$ cat config.mk
export PLATFORM = asap7
export DESIGN_NAME = serial_tx
export DESIGN_NICKNAME = d
export VERILOG_FILES = /design/src/rtl/serial_tx_pkg.sv /design/src/rtl/serial_tx_baud.sv /design/src/rtl/serial_tx.sv
export SDC_FILE = /design/constraint.sdc
export NUM_CORES = 1
export LEC_CHECK = 0
export ABC_AREA = 1
export BUFFER_PORTS_ARGS = -buffer_cell BUFx2_ASAP7_75t_R
export CORE_UTILIZATION = 55
export CORNER = BC
export CTS_CLUSTER_DIAMETER = 50
export DETAILED_ROUTE_END_ITERATION = 10
export HOLD_SLACK_MARGIN = 6.0
export PLACE_DENSITY = 0.78
export SYNTH_ARGS = -nofsm -noshare
export SYNTH_HDL_FRONTEND = slang
export SYNTH_SLANG_ARGS = --single-unit
$ cat constraint.sdc
# times in ps, capacitances in fF
create_clock -name CLK_TX -period 190 [get_ports CLK_TX]
set_clock_uncertainty 10 [all_clocks]
set_input_delay 28.5 -clock CLK_TX [delete_from_list [all_inputs] [get_ports CLK_TX]]
set_output_delay 28.5 -clock CLK_TX [all_outputs]
set_load 5 [all_outputs]
$ cat src/rtl/serial_tx_pkg.sv
// serial_tx_pkg: shared types and widths for the serial transmitter
`timescale 1ns/1ps
package serial_tx_pkg;
    localparam int DATA_W    = 8;
    localparam int BIT_CNT_W = 3;
    // Prefixed names keep the enum clear of the DATA port identifier.
    typedef enum logic [1:0] {ST_IDLE, ST_START, ST_DATA, ST_STOP} state_t;
endpackage

$ cat src/rtl/serial_tx_baud.sv
// serial_tx_baud: bit-period counter producing one tick per serial bit
// Ports: clk_i clock, rst_i async active-high reset, en_i count enable
//        (counter held at 0 when low), tick_o high on the last cycle of a bit.
`timescale 1ns/1ps
module serial_tx_baud #(
    parameter int CLKS_PER_BIT = 1
) (
    input  logic clk_i,
    input  logic rst_i,
    input  logic en_i,
    output logic tick_o
);
    localparam int CW = CLKS_PER_BIT > 1 ? $clog2(CLKS_PER_BIT) : 1;
    logic [CW-1:0] cnt_q, cnt_d;
    logic          last;
    assign last   = cnt_q == CW'(CLKS_PER_BIT - 1);
    assign tick_o = en_i && last;
    assign cnt_d  = (!en_i || last) ? '0 : cnt_q + 1'b1;
    always_ff @(posedge clk_i or posedge rst_i) begin
        if (rst_i) cnt_q <= '0;
        else       cnt_q <= cnt_d;
    end
endmodule

$ cat src/rtl/serial_tx.sv
// serial_tx: 8N1 UART transmitter with SEND/DONE handshake
// Ports: CLK_TX clock, RST async active-high reset, DATA byte latched at frame
//        start, SEND level request (needs a low level to re-arm), TX serial line
//        (idle high, registered), DONE one-cycle pulse at frame completion.
`timescale 1ns/1ps
module serial_tx
    import serial_tx_pkg::*;
#(
    parameter int CLKS_PER_BIT = 1,
    parameter int STOP_BITS    = 1
) (
    input  logic              CLK_TX,
    input  logic              RST,
    input  logic [DATA_W-1:0] DATA,
    input  logic              SEND,
    output logic              TX,
    output logic              DONE
);
    state_t                 state_q, state_d;
    logic [DATA_W-1:0]      shift_q, shift_d;
    logic [BIT_CNT_W-1:0]   bit_cnt_q, bit_cnt_d;
    logic                   stop_cnt_q, stop_cnt_d;
    logic                   armed_q, armed_d;
    logic                   tx_q, tx_d;
    logic                   done_q, done_d;
    logic                   tick;

    serial_tx_baud #(.CLKS_PER_BIT(CLKS_PER_BIT)) u_baud (
        .clk_i (CLK_TX),
        .rst_i (RST),
        .en_i  (state_q != ST_IDLE),
        .tick_o(tick)
    );

    always_comb begin
        state_d    = state_q;
        shift_d    = shift_q;
        bit_cnt_d  = bit_cnt_q;
        stop_cnt_d = stop_cnt_q;
        armed_d    = armed_q;
        done_d     = 1'b0;
        case (state_q)
            ST_IDLE: begin
                if (!SEND) armed_d = 1'b1;
                else if (armed_q) begin
                    shift_d    = DATA;
                    bit_cnt_d  = '0;
                    stop_cnt_d = 1'b0;
                    armed_d    = 1'b0;
                    state_d    = ST_START;
                end
            end
            ST_START: if (tick) state_d = ST_DATA;
            ST_DATA: begin
                if (tick) begin
                    if (bit_cnt_q == '1) state_d = ST_STOP;
                    else begin
                        bit_cnt_d = bit_cnt_q + 1'b1;
                        shift_d   = shift_q >> 1;
                    end
                end
            end
            ST_STOP: begin
                if (tick) begin
                    if (stop_cnt_q == 1'(STOP_BITS - 1)) begin
                        state_d = ST_IDLE;
                        done_d  = 1'b1;
                    end else stop_cnt_d = 1'b1;
                end
            end
            default: state_d = ST_IDLE;
        endcase
        // TX is decoded from next state so the line is registered with no input path.
        tx_d = state_d == ST_START ? 1'b0 : state_d == ST_DATA ? shift_d[0] : 1'b1;
    end

    always_ff @(posedge CLK_TX or posedge RST) begin
        if (RST) begin
            state_q    <= ST_IDLE;
            shift_q    <= '0;
            bit_cnt_q  <= '0;
            stop_cnt_q <= 1'b0;
            armed_q    <= 1'b0;
            tx_q       <= 1'b1;
            done_q     <= 1'b0;
        end else begin
            state_q    <= state_d;
            shift_q    <= shift_d;
            bit_cnt_q  <= bit_cnt_d;
            stop_cnt_q <= stop_cnt_d;
            armed_q    <= armed_d;
            tx_q       <= tx_d;
            done_q     <= done_d;
        end
    end

    assign TX   = tx_q;
    assign DONE = done_q;
endmodule

==> metrics.cfg, run 1 <==
[finish]
n_fill_cell=101
final_design_area_no_fill_um2=15.4
fin_util=0.778
fin_nets=126
regArea_um2=6.07
multi_input_area_um2=5.02
final_layout_size_suffix_gt1_frac=0.316
fin_cells=146
insertedDiodeCount=0
syn2layout_area_growth_pct=28.7

[power_and_ir_drop]
seq_power_share=0.375
powerDensity_mw_per_mm2=44300
swShare=0.458
p_leak_nw=6.53
clockPowerShare=0.123
fin_total_pwr_uw=684
combPwrFrac=0.502
switchingPower_uw=313
irDropWorstVdd_mv=13.8
p_int_uw=371

[placement]
place.gp.congestion=0.474
dpl.cell_count=134
placed_area_um2=14.4
portBuffers=12
post-place-ws_ps=20.4
hpwl_um=148

[synth]
avgSynthCellArea_um2=0.160
yosysTopAreaCell=DFFASRHQNx1
yosysUniqueCellTypes=20
yosysTopAreaCellShare=0.506
synth_seq_area_share=0.506
netlist_area_um2=12.0
ys_ff_latch=16
synth.top_cells.by_area=DFFASRHQNx1 (51%), OAI21x1 (11%), AOI22x1 (7.3%)
netlist_instances=75
ys_warn_count=1

[worst_setup_path]
required_ps=198
critical_path_arrival_ps=182
cp-end-kind=register
path_class=reg2reg
cp-start-kind=register
path_max_fanout=9
startpoint=state_q[0]
timing.rr.start=state_q[0]

[grt]
overflow=0
grt_first_pass_wirelength_um=346
grtUsageTotal=0.0619
grt_max_degree=17
grt_pass1_vias=824

[detailed_routing]
vias_per_cell=5.38
dr.first_iter.drc_count=7
via_count=785
dr.pass1.iters=2
postRouteWirelength_um=197
wl_per_cell_um=1.35
drt.antenna.violating_nets=0
drc=0

[timing]
period_share=0.916
relSlewSlack=0.695
hold_ws_ps=6.14
final.setup.tns_ps=0
rsz0062_at_grt=no
setup_violations=0
period_needed_ps=174
maxSlewViolCount=0
fmax_mhz=5750
worst_slew_pin_slew_ps=97.5
fin_ws_ps=16.0
finalHoldViolCount=0

[floorplan]
start_util=0.604
die_w_um=6.67
core_area_um2=19.8
std_cell_rows=16
ioPinCount=13
die_h_um=6.67
dieArea_um2=44.5

[cts]
cts_tree=done
cts.sinks=16
cts_buffers=3
htreeDepth=1
clk_pin_slew_ps=20
clockBufferDepth=2
cts_root_buffer=BUFx2
insertion_delay_ps=32

[status]
status=complete, no violations

[flow_run]
max_cap_violations=0

[min_path]
min_path_type=in2async

-- worst paths after layout --
kind | endpoint | cells past startpoint | slack (ps)
setup / recovery | shift_q[1] | 4 | 16
hold / removal | shift_q[3] | 2 | 6
setup reg to reg | shift_q[1] | 4 | 16
hold reg to reg | shift_q[7] | 1 | 29
max in group asynchronous | TX | 2 | 122
min in group CLK_TX | armed_q | 3 | 7
-- flip-flops by register name (all words and copies together) (netlist names) --
signal     count
armed_q        1
bit_cnt_q      3
shift_q        8
TX             1
DONE           1
state_q        2
-- timing repair --
item                                   CTS  global route
setup buffers                            0             0
resized for setup                        0             0
hold buffers                             8             0
endpoints found under the hold margin    8             0
-- synth_stat cells --
| cell type | count |
|---|---|
| XNOR2x2 | 1 |
| NOR2x2 | 2 |
| INVx1 | 13 |
| OAI22x1 | 2 |
| DFFASRHQNx1 | 16 |
| INVx4 | 1 |
| TIEHIx1 | 1 |
| NOR3x2 | 1 |
| AO21x1 | 3 |
| NAND2x1 | 2 |
| NOR2x1 | 5 |
| NAND2x2 | 1 |
| BUFx3 | 1 |
| INVx2 | 2 |
| OAI21x1 | 11 |
| OA21x2 | 1 |
| AOI22x1 | 6 |
| AND2x2 | 1 |
| AND2x4 | 1 |
| AOI21x1 | 4 |
-- routing by layer --
metal | vias to the layer above | global-route usage | wire, um
M1 | 303 | - | -
M2 | 431 | 0.129 | 71
M3 | 39 | 0.129 | 99
M4 | 12 | 0.0175 | 17
M5 | 0 | 0.0278 | 9
M6 | 0 | 0 | 0
M7 | - | 0 | 0
-- critical path, stage by stage, from the launching register on --
cell         delay (ps)
DFFASRHQNx1          58
AND2x4               25
NAND2x2              17
OAI21x1              33
OAI21x1              15
-- power by group through the flow --
| stage | Combinational (mW) | Sequential, mW | Clock (mW) |
|---|---|---|---|
| floorplan | 0.309 | 0.249 | 0 |
| global placement | 0.335 | 0.259 | 0 |
| detailed placement | 0.339 | 0.260 | 0 |
| CTS | 0.343 | 0.256 | 0.0859 |
| global route | 0.358 | 0.260 | 0.0882 |
| finish | 0.343 | 0.256 | 0.0842 |
-- cell usage in the layout (no fill, tap or decap) --
cell type and instances:
INVx4 1, NOR2x1 5, BUFx3 1, DFFASRHQNx1 16, BUFx8 1, AND2x2 1
AOI21x1 4, INVx1 13, BUFx2 23, OAI22x1 2, XNOR2x2 1, OAI21x1 11
AND2x4 1, NOR3x2 1, AO21x1 3, AOI22x1 6, INVx2 2, TIEHIx1 16
NOR2x2 2, OA21x2 1, NAND2x2 1, NAND2x1 2
-- logic make-up after synthesis --
logic type	count (synthesis)	share of synthesized area
compound gates	27	0.274
buf+inv	17	0.0718
flops	16	0.506
simple gates	13	0.131
xor+xnor	1	0.0134
other cells	1	0.00365
-- cell type report --
type	count	area share
Sequential cell	16	0.393
Multi-Input combinational cell	41	0.325
Timing Repair Buffer	21	0.100
Tap cell	32	0.0605
Inverter	16	0.0501
Tie cell	16	0.0454
Clock buffer	4	0.0255
No activity file was read; power rests on OpenSTA's default activity.
==> run 2, diff against run 1 <==
Settings changed: CTS_BUF_LIST set to BUFx16f_ASAP7_75t_R.
==> run 2 against run 1 <==
Net effect: final cell count fell by 0.68%; critical endpoint is now shift_q[2]; critical path depth unchanged; global-route usage rose by 0.75 points; sequential cell count stayed put; routed wire length is 8.6% higher; clock power rose by 140%; register-to-register slack barely moved; combinational power barely moved; die area unchanged.
==> metrics.cfg, run 2 (synthesis gave the netlist of run 1 again) <==
[status]
status=complete, no violations

[timing]
final.setup.tns_ps=0
maxSlewViolCount=0
period_share=0.909
setup_violations=0
relSlewSlack=0.694
worst_slew_pin_slew_ps=98.0
fmax_mhz=5790
period_needed_ps=173
finalHoldViolCount=0
rsz0062_at_grt=no
hold_ws_ps=6.84

[cts]
clockBufferDepth=2
cts_buffers=3
insertion_delay_ps=28
clk_pin_slew_ps=7
htreeDepth=1
cts_resized=0
cts_root_buffer=BUFx16f
cts.sinks=16
cts_tree=done

[floorplan]
die_w_um=6.67
std_cell_rows=16
start_util=0.604
core_area_um2=19.8
die_h_um=6.67
ioPinCount=13
dieArea_um2=44.5

[detailed_routing]
vias_per_cell=5.48
postRouteWirelength_um=214
dr_wl_m3_um=115
via_count=794
dr.pass1.iters=2
dr.first_iter.drc_count=7
wl_m4_um=19
wl_per_cell_um=1.48
m2_length_um=67
drt.antenna.violating_nets=0
drc=0

[placement]
dpl.cell_count=134
place.gp.congestion=0.474
hpwl_um=148
portBuffers=12

[grt]
grtUsageTotal=0.0694
grt_max_degree=17
grt_pass1_vias=831
grt_first_pass_wirelength_um=379
overflow=0

[finish]
fin_nets=125
multi_input_area_um2=5.02
final_cell_mix=BUFx2 (19), DFFASRHQNx1 (16), TIEHIx1 (16), INVx1 (13), OAI21x1 (11)
largest_reg_flops=8
largest_registers=shift_q x8, bit_cnt_q x3, state_q x2
final_common_cell=BUFx2
regArea_um2=6.07
insertedDiodeCount=0
top_register=shift_q
fin_cells=145
n_fill_cell=88
final_layout_size_suffix_gt1_frac=0.310
syn2layout_area_growth_pct=33.3

[min_path]
min_path_type=in2reg

[worst_setup_path]
cp-start-kind=register
required_ps=193
path_class=reg2reg
critical_path_arrival_ps=176
cp-end-kind=register
path_max_fanout=9
worst_path_largest_cell_delay_ps=55
crit_chain=AND2x4 > NAND2x2 > OAI21x1 > OAI21x1
cp_common_cell=OAI21x1
worst_path_max_delay_cell=DFFASRHQNx1

[flow_run]
max_cap_violations=0

[power_and_ir_drop]
p_leak_nw=7.22
irDropWorstVdd_mv=16.6
powerDensity_mw_per_mm2=50300
fin_total_pwr_uw=804

-- run 2: cell types whose count changed in the layout (fill, tap and decap cells not counted) --
cell     before  now
BUFx8         1    0
INVx2         2    3
BUFx16f       0    3
BUFx2        23   19
-- run 2: timing repair --
action | CTS | global route
hold endpoints to repair | 7 | 0
setup buffers | 0 | 0
hold buffers | 7 | 0
-- run 2: power by group --
part           internal [mW]  switching, mW
Sequential             0.195         0.0640
Combinational          0.133          0.213
Clock                  0.146         0.0541
-- run 2: critical path, delay by kind of cell, from the launching register on --
family           cells  cell delay [ps]
flip-flops           1               55
AND/OR/NAND/NOR      2               42
AO/OA/AOI/OAI        2               49
-- run 2: cell type report --
cell class / count / share of cell area
clock buffers: 3 / 0.0602
clock inverters: 1 / 0.00365
inverters: 16 / 0.0484
multi-input cells: 41 / 0.314
flip-flops and latches: 16 / 0.380
well taps: 32 / 0.0584
tie cells: 16 / 0.0438
repair buffers: 20 / 0.0922
-- run 2: worst paths after layout --
kind	startpoint	end	slack, ps	cells past startpoint
hold reg to reg	shift_q[7]	shift_q[7]	29	1
max in group asynchronous	RST	TX	116	2
hold / removal	DATA[2]	shift_q[2]	7	3
setup reg to reg	state_q[0]	shift_q[2]	17	4
min in group asynchronous	RST	shift_q[3]	13	2
setup / recovery	state_q[0]	shift_q[2]	17	4
-- run 2: per-layer routing --
layer,vias to the layer above,part of all wire,global-route usage
M7,-,0,0
M6,0,0,0
M1,301,-,-
M4,14,0.089,0.0243
M5,0,0.056,0.0328
M2,432,0.31,0.133
M3,47,0.54,0.149
-- run 2: metrics by stage --
stage,cell area (um^2),setup WS [ps],utilization
CTS,16.0,18.7,0.806
finish,16.0,17.3,0.806
global placement,14.4,22.3,0.729
detailed placement,14.4,20.4,0.729
global route,16.0,11.6,0.806
floorplan,12.6,23.1,-
==> run 3, diff against run 2 <==
Settings changed: CORE_UTILIZATION 55 to 39, PLACE_DENSITY 0.78 to not set.
==> run 3 against run 2 <==
Net effect: sequential share of layout area down 0.58 points; die area up 28%; fmax up 0.16%; largest power group unchanged; largest cell class unchanged; final cell count up 5.5%; register-to-register slack about the same; non-clock buffer count up 1.
==> metrics.cfg, run 3 (synthesis gave the netlist of run 1 again) <==
[detailed_routing]
via_count=744
wl_per_cell_um=1.16
postRouteWirelength_um=177
dr.first_iter.drc_count=19
m2_length_um=74
drt.antenna.violating_nets=0
vias_per_cell=4.86
drc=0
dr.pass1.iters=2
dr_wl_m3_um=85
wl_m4_um=7

[floorplan]
start_util=0.403
die_h_um=7.54
die_w_um=7.54
dieArea_um2=56.9
core_area_um2=29.7
std_cell_rows=20
ioPinCount=13

[worst_setup_path]
path_max_fanout=9
cp-start-kind=register
critical_path_arrival_ps=175
cp-end-kind=register
required_ps=193
path_class=reg2reg

[power_and_ir_drop]
irDropWorstVdd_mv=22.0
powerDensity_mw_per_mm2=48700
clockPowerShare=0.245
seq_power_share=0.328
combPwrFrac=0.426
p_leak_nw=7.23
p_int_uw=472
switchingPower_uw=319
swShare=0.403

[timing]
worst_slew_pin_slew_ps=99.1
period_share=0.907
finalHoldViolCount=0
relSlewSlack=0.690
maxSlewViolCount=0
fmax_mhz=5800
period_needed_ps=172
setup_violations=0
final.setup.tns_ps=0
rsz0062_at_grt=no

[finish]
final_cell_mix=BUFx2 (20), DFFASRHQNx1 (16), TIEHIx1 (16), INVx1 (13), OAI21x1 (11)
syn2layout_area_growth_pct=35.4
top_register=shift_q
final_layout_size_suffix_gt1_frac=0.310
largest_registers=shift_q x8, bit_cnt_q x3, state_q x2
insertedDiodeCount=0
final_common_cell=BUFx2
largest_reg_flops=8
fin_nets=126
final_design_area_no_fill_um2=16.2

[cts]
cts_root_buffer=BUFx16f
htreeDepth=1
insertion_delay_ps=28
post-cts-setup-buffers=0
cts.sinks=16
cts_tree=done
ctsHoldBuffers=8
cts_resized=0
clockBufferDepth=2
clk_pin_slew_ps=7
cts_buffers=3

[grt]
grt_first_pass_wirelength_um=326
grt_max_degree=17
grtUsageTotal=0.0442
overflow=0
grt_pass1_vias=753

[status]
status=complete, no violations

[placement]
portBuffers=12
placed_area_um2=14.7
hpwl_um=139
place.gp.congestion=0.458

[flow_run]
max_cap_violations=0

[min_path]
min_path_type=in2async

==> run 3: cell types whose count changed in the layout (fill, tap and decap cells not counted), sizes merged <==
cell / before / now
INV: 17 / 16
BUF: 23 / 24
==> run 3: layout make-up <==
| cell class | instances | area [um^2] |
|---|---|---|
| fill | 168 | 13.5 |
| clock buffer | 3 | 0.962 |
| tap | 40 | 1.17 |
| sequential | 16 | 6.07 |
| multi-input combinational | 41 | 5.02 |
| timing repair buffer | 21 | 1.55 |
| inverter | 16 | 0.773 |
| tie | 16 | 0.700 |
==> run 3: power groups by stage <==
stage | registers (mW) | logic (mW) | clock network, mW
after detailed placement | 0.262 | 0.336 | 0
after global placement | 0.262 | 0.333 | 0
after floorplan | 0.249 | 0.309 | 0
after global routing | 0.265 | 0.357 | 0.200
after CTS | 0.260 | 0.340 | 0.196
final | 0.260 | 0.337 | 0.194
==> run 3: per-stage QoR <==
stage / utilization / cells / setup slack (ps) / hold WS, ps / power, mW
after floorplan: - / 90 / 23.1 / 19.2 / 0.558
after global placement: 0.494 / 142 / 21.6 / 27.9 / 0.595
after detailed placement: 0.494 / 142 / 18.8 / 27.5 / 0.598
after CTS: 0.546 / 153 / 17.5 / 14.3 / 0.796
after global routing: 0.546 / 153 / 11.5 / 15.1 / 0.821
final: 0.546 / 153 / 17.6 / 12.8 / 0.791
==> run 3: path summary, 6_finish.rpt <==
path,startpoint,end,cells after the start,slack (ps)
min,RST,shift_q[3],2,13
max,state_q[0],shift_q[4],4,18
min reg2reg,shift_q[5],shift_q[5],1,28
max reg2reg,state_q[0],shift_q[4],4,18
min in group CLK_TX,SEND,armed_q,3,15
max in group asynchronous,RST,TX,2,115
==> run 3: worst max-delay path, stage by stage, from the launching register on <==
cell and delay, ps:
DFFASRHQNx1 54, AND2x4 25, NAND2x2 17, OAI21x1 33, OAI21x1 15
==> run 3: per-layer routing <==
layer	vias up	part of all wire	global-route usage
M7	-	0	0
M6	0	0	0
M5	0	0.056	0.0220
M4	11	0.040	0.0158
M3	21	0.48	0.0782
M2	410	0.42	0.103
M1	302	-	-
